File: src/rtl/clock_div_if.sv
// clock_div_if: divided-clock outputs of clock_div bundled for the consumer.
// tick travels with clkout only when CLOCKDIV_TICK_EN is defined.
interface clock_div_if;
    logic clkout;
`ifdef CLOCKDIV_TICK_EN
    logic tick;
    modport master (output clkout, output tick);
    modport slave  (input  clkout, input  tick);
`else
    modport master (output clkout);
    modport slave  (input  clkout);
`endif
endinterface

File: src/rtl/clock_div.sv
// clock_div: integer divider producing a registered square wave of period DIV clkin cycles.
// Optional single-cycle end-of-period tick when CLOCKDIV_TICK_EN is defined.
module clock_div #(
    parameter int DIV = 10000
) (
    input  logic               clkin,
    input  logic               rst,
    clock_div_if.master        o_bus
);
    localparam int CW = $clog2(DIV);
    localparam logic [CW-1:0] LOW  = CW'(DIV - DIV / 2);
    localparam logic [CW-1:0] LAST = CW'(DIV - 1);

    if (DIV < 2) begin : g_bad_div
        $error("clock_div: DIV must be >= 2");
    end

    logic [CW-1:0] r_cnt;
    logic [CW-1:0] w_cnt_nxt;
    logic          r_clkout;

    assign w_cnt_nxt = (r_cnt == LAST) ? '0 : r_cnt + 1'b1;

    // outputs are decoded from the next count so they align with r_cnt without a comb path
    always_ff @(posedge clkin) begin
        if (rst) begin
            r_cnt    <= '0;
            r_clkout <= 1'b0;
        end else begin
            r_cnt    <= w_cnt_nxt;
            r_clkout <= (w_cnt_nxt >= LOW);
        end
    end

    assign o_bus.clkout = r_clkout;

`ifdef CLOCKDIV_TICK_EN
    logic r_tick;

    always_ff @(posedge clkin) begin
        if (rst) r_tick <= 1'b0;
        else     r_tick <= (w_cnt_nxt == LAST);
    end

    assign o_bus.tick = r_tick;
`endif
endmodule

File: src/flat_wrapper.sv
// flat-port wrapper written by rule: the top's interface ports become plain ports
module clock_div_flat 
#(
    parameter int DIV = 10000
)
  (clkin, rst, o_bus_clkout);
  clock_div_if o_bus_i ();
  input  logic clkin;
  input  logic rst;
  output wire logic [$bits(o_bus_i.clkout)-1:0] o_bus_clkout;
  assign o_bus_clkout = o_bus_i.clkout;
  clock_div #(.DIV(DIV)) u_core (.clkin(clkin), .rst(rst), .o_bus(o_bus_i));
endmodule
File: config.mk
export PLATFORM = asap7
export DESIGN_NAME = clock_div_flat
export DESIGN_NICKNAME = d
export VERILOG_FILES = /design/src/rtl/clock_div_if.sv /design/src/rtl/clock_div.sv /design/src/flat_wrapper.sv
export SDC_FILE = /design/constraint.sdc
export NUM_CORES = 1
export LEC_CHECK = 0
export BUFFER_PORTS_ARGS = -buffer_cell BUFx2_ASAP7_75t_R
export CORE_MARGIN = 2
export CORE_UTILIZATION = 50
export CORNER = BC
export CTS_CLUSTER_SIZE = 28
export DETAILED_ROUTE_END_ITERATION = 10
export PLACE_DENSITY = 0.8
export SLEW_MARGIN = 15
export SYNTH_ARGS = -nofsm -noshare
export SYNTH_HDL_FRONTEND = slang
export SYNTH_SLANG_ARGS = --single-unit
File: constraint.sdc
# times in ps, capacitances in fF
create_clock -name clkin -period 560 [get_ports clkin]
set_input_delay 28 -clock clkin [delete_from_list [all_inputs] [get_ports clkin]]
set_output_delay 28 -clock clkin [all_outputs]
set_load 1 [all_outputs]
== Word-level counts from Yosys, hierarchy flattened ==
Index checks and enable logic that the tools add are counted.

* Bits of input ports: 2
* Register bits after elaboration: 15
* Word-level logic and storage cells: 6
* Output and inout bits: 1

* Multiplexer cells: 1
* Equal/unequal tests: 1
* Order comparisons: 1
* $add $sub $neg: 1

{| class="wikitable"
|+ Operator list
! cell !! count
|-
| 14-bit by 1-bit adder with 14-bit output, second input constant || 1
|-
| 14-bit == test, second input constant || 1
|-
| 14-bit by 13-bit greater-or-equal comparator with 1-bit output, second input constant || 1
|-
| 14-bit 2-to-1 mux || 1
|}

== Longest topological paths before layout ==
* Depth in word-level cells: 3
* Depth in mapped cells: 8

== Worst setup path before layout ==
OpenSTA, ideal clock, no wires.

* Path type: flip-flop to flip-flop
* Start point: register u_core.r_cnt[0]
* End point: register u_core.r_clkout, in the netlist u_core.o_bus.clkout
* Setup slack: 345.6 ps
* Data required time: 545.0 ps
* Clock period less this slack: 214.4 ps
* Arrival: 199.4 ps
* Cell stages (with the launch flop): 9
* Path through: DFFHQNx1 OR4x1 BUFx6f OR3x1 OR2x2 OA211x2 INVx1 AO22x1 AO21x2

* Word-level cells in the longest chain between the ends: 3

{| class="wikitable"
|+ RTL lines
! what !! line !! RTL
|-
| start: declaration || clock_div.sv:18 || <nowiki>logic [CW-1:0] r_cnt;</nowiki>
|-
| start signal: assignment || clock_div.sv:30 || <nowiki>r_cnt <= w_cnt_nxt;</nowiki>
|-
| 14-bit by 1-bit adder with 14-bit output / 14-bit == test (equally long branches) || clock_div.sv:22 || <nowiki>assign w_cnt_nxt = (r_cnt == LAST) ? '0 : r_cnt + 1'b1;</nowiki>
|-
| 14-bit 2-to-1 mux * || clock_div.sv:22 ||
|-
| 14-bit by 13-bit greater-or-equal comparator with 1-bit output * || clock_div.sv:31 || <nowiki>r_clkout <= (w_cnt_nxt >= LOW);</nowiki>
|-
| end signal: assignment || clock_div.sv:31 ||
|-
| end: declaration || clock_div.sv:20 || <nowiki>logic r_clkout;</nowiki>
|}

Every way passes the cells marked *; elsewhere a longest branch is shown, timed or not.
A chain may end at the register's enable or synchronous reset.

== Worst setup path after layout ==
Same ends and word-level chain as after synthesis.

==> impl_metrics.csv <==
group,metric,value,unit
outcome,status,"finished, final reports clean",
sta,hold-worst-slack,5.26,ps
worst_setup_path,critPathMaxFanout,9,
global_routing,grt_remaining_overflow,0,
sta,fin_tns_setup,0,ps
route,wirelength,131,um
synthesis,netlist.area_leader.share,42.8,%
min_path,worstHoldStart,"rst",
floorplanning,start_util,53.4,%
worst_setup_path,cpMaxStageDelayCell,"OR4x1",
sta,final_max_slew_viol_count,0,
cts,numCtsBuffers,3,
synthesis,syn-num-nets,78,
finish,seq_area,4.37,um^2
floorplanning,fp.coreArea,19.1,um^2
route,drtIter0Drc,7,
cts,clock_sinks,15,
synthesis,dominantRegCellSynth,"DFFHQNx1",
sta,fmax,4440,MHz
route,num_vias,607,
synthesis,ys_types,21,
placed_design,place_ws,331,ps
cts,cts.path.max_buffers,2,
cts,ctsHoldBuffers,0,
floorplanning,dieHeight,8.52,um
finish,final_layout_size_suffix_gt1_share,29.6,%
cts,clk_latency,31,ps
min_path,whs_path_depth,2,
worst_setup_path,timing.rr.start,"u_core.r_cnt[0]",
route,drt-m2-wl,57,um
sta,maxSlewHeadroom,83.7,%
finish,area_growth,12.0,%
sta,final-hold-violation-count,0,
global_routing,first_global_vias,569,
worst_setup_path,worstPathRequired,586,ps
route,wl_per_cell,1.16,um
route,wl_m3,63,um
sta,worst_slack,335,ps
worst_setup_path,max_stage_delay,50,ps
sta,finalCritPeriodShare,40.2,%
power_and_ir_drop,power_density,5840,mW/mm^2
sta,setup_viol,0,
cts,cts-root-buf,"BUFx2",
route,final_antenna_net_count,0,
synthesis,ys_ff_latch,15,
cts,post_cts_resize_count,0,
worst_setup_path,crit_type,"flip-flop to flip-flop",
floorplanning,fp.dieW,8.52,um
placed_design,place_congestion,0.496,
finish,multi_input_area,5.31,um^2
finish,diodes,0,
min_path,min_path_type,"primary input to flip-flop",
synthesis,yosysMostFrequentCell,"DFFHQNx1",
sta,rsz0062_at_grt,"no",
route,via_per_inst,5.37,
global_routing,grt_max_degree,10,
synthesis,netlist_area,10.2,um^2
floorplanning,dieArea,72.6,um^2
worst_setup_path,r2r_cells,7,
synthesis,synth_top_cells_by_count,"DFFHQNx1 (15), AND3x1 (10), INVx1 (9)",
sta,tightest_slew,52.1,ps
floorplanning,fp-row-count,16,
synthesis,ys_warn_count,1,
finish,utilization,59.8,%
cts,cts_tree,"built",
power_and_ir_drop,p_leak,0.00699,uW
route,drt_pass1_iterations,2,
finish,finalNetCount,84,
synthesis,synthTopCellsByArea,"DFFHQNx1 (43%), AND3x1 (8.6%), AND2x2 (6.0%), OAI21x1 (5.7%), XOR2x2 (4.7%)",
flow_run,max_cap_violations,0,
synthesis,postSynthCellCount,76,
finish,fillers,101,
worst_setup_path,cp_cell_sequence,"OR4x1 -> OR3x1 -> OR2x2 -> OA211x2 -> INVx1 -> AO22x1 -> AO21x2",
synthesis,synthArstFlopShare,0,%
cts,cts_setup_buffers,0,
worst_setup_path,cp-start-kind,"flip-flop",
global_routing,grt_pass1_wl,237,um
sta,clock_skew,2.02,ps
worst_setup_path,startpoint,"u_core.r_cnt[0]",
sta,fin_crit,225,ps
power_and_ir_drop,vdd_drop_max,2.11,mV
global_routing,grt.total_usage,2.60,%
worst_setup_path,arrival,251,ps
synthesis,synth_area_leader_cell,"DFFHQNx1",
floorplanning,ios,3,
placed_design,io_buffers,2,
cts,clk_pin_slew_worst_paths,19,ps
placed_design,dp_hpwl,104,um
route,drc,0,
synthesis,syn_avg_cell_area,0.134,um^2
worst_setup_path,endpoint_kind,"flip-flop",
route,m4_length,6,um
synthesis,synth.yosys.seq_area_share,42.8,%
cts,htreeDepth,1,
[layout by cell type (no fill, tap or decap)]
cell type and instances:
AND3x1 10, OA211x2 2, NAND2x1 4, OR3x1 3
AND4x1 2, OAI21x1 5, BUFx2 6, OR4x2 1
OR3x2 2, AND2x2 7, XOR2x2 3, DFFHQNx1 15
XNOR2x1 2, OR2x2 1, AO21x2 1, OR2x6 1
AO21x1 1, OR4x1 1, INVx1 9, AO22x1 1
NOR2x1 4
[metrics by stage]
stage,instances,power [uW],area [um^2]
final,113,66.8,11.4
after global routing,113,68.4,11.4
after CTS,113,67.1,11.4
after detailed placement,109,46.2,11.2
after global placement,109,46.2,11.2
after floorplan,76,45.6,10.2
[path summary, 6_finish.rpt]
check / to / slack [ps]
max reg2reg: u_core.o_bus.clkout / 335
min reg2reg: u_core.r_cnt[3] / 48
max: u_core.o_bus.clkout / 335
min: u_core.r_cnt[6] / 5
[worst max-delay path, delay by kind of cell (launching register included)]
family / cells / cell delay, ps
AOI/OAI and AO/OA: 3 / 57
buffers and inverters: 1 / 6
DFF: 1 / 50
and+or+nand+nor: 3 / 105
[power breakdown]
group / switching (uW) / internal, uW
Clock: 12.7 / 9.53
Sequential: 0.915 / 41.0
Combinational: 1.13 / 1.57
Total: 14.7 / 52.1
[cells by family (layout without fill, tap and decap cells)]
| logic type | count (synthesis) | after routing | share of synthesized area, % |
|---|---|---|---|
| AO/OA/AOI/OAI | 10 | 10 | 11.1 |
| XOR/XNOR | 5 | 5 | 8.13 |
| buffers and inverters | 10 | 15 | 5.28 |
| flip-flops | 15 | 15 | 42.8 |
| AND/OR/NAND/NOR | 36 | 36 | 32.7 |
[layout make-up]
class / instances / area share (%)
flip-flops and latches: 15 / 38.2
repair buffers: 2 / 1.27
well taps: 32 / 8.15
inverters: 9 / 3.44
multi-input cells: 51 / 46.4
clock buffers: 4 / 2.55
[flip-flops by register name, summed over array words and instances (netlist names)]
register / cells
u_core.r_cnt: 14
u_core.o_bus.clkout: 1
[layer usage]
layer | part of all wire [%] | global-route usage [%] | vias to the layer above
M6 | 0 | 0 | 0
M1 | - | - | 261
M5 | 3.1 | 1.06 | 0
M2 | 44 | 5.62 | 325
M4 | 4.6 | 1.34 | 7
M3 | 48 | 4.72 | 14
M7 | 0 | 0 | -
No activity file was read; power rests on OpenSTA's default activity.
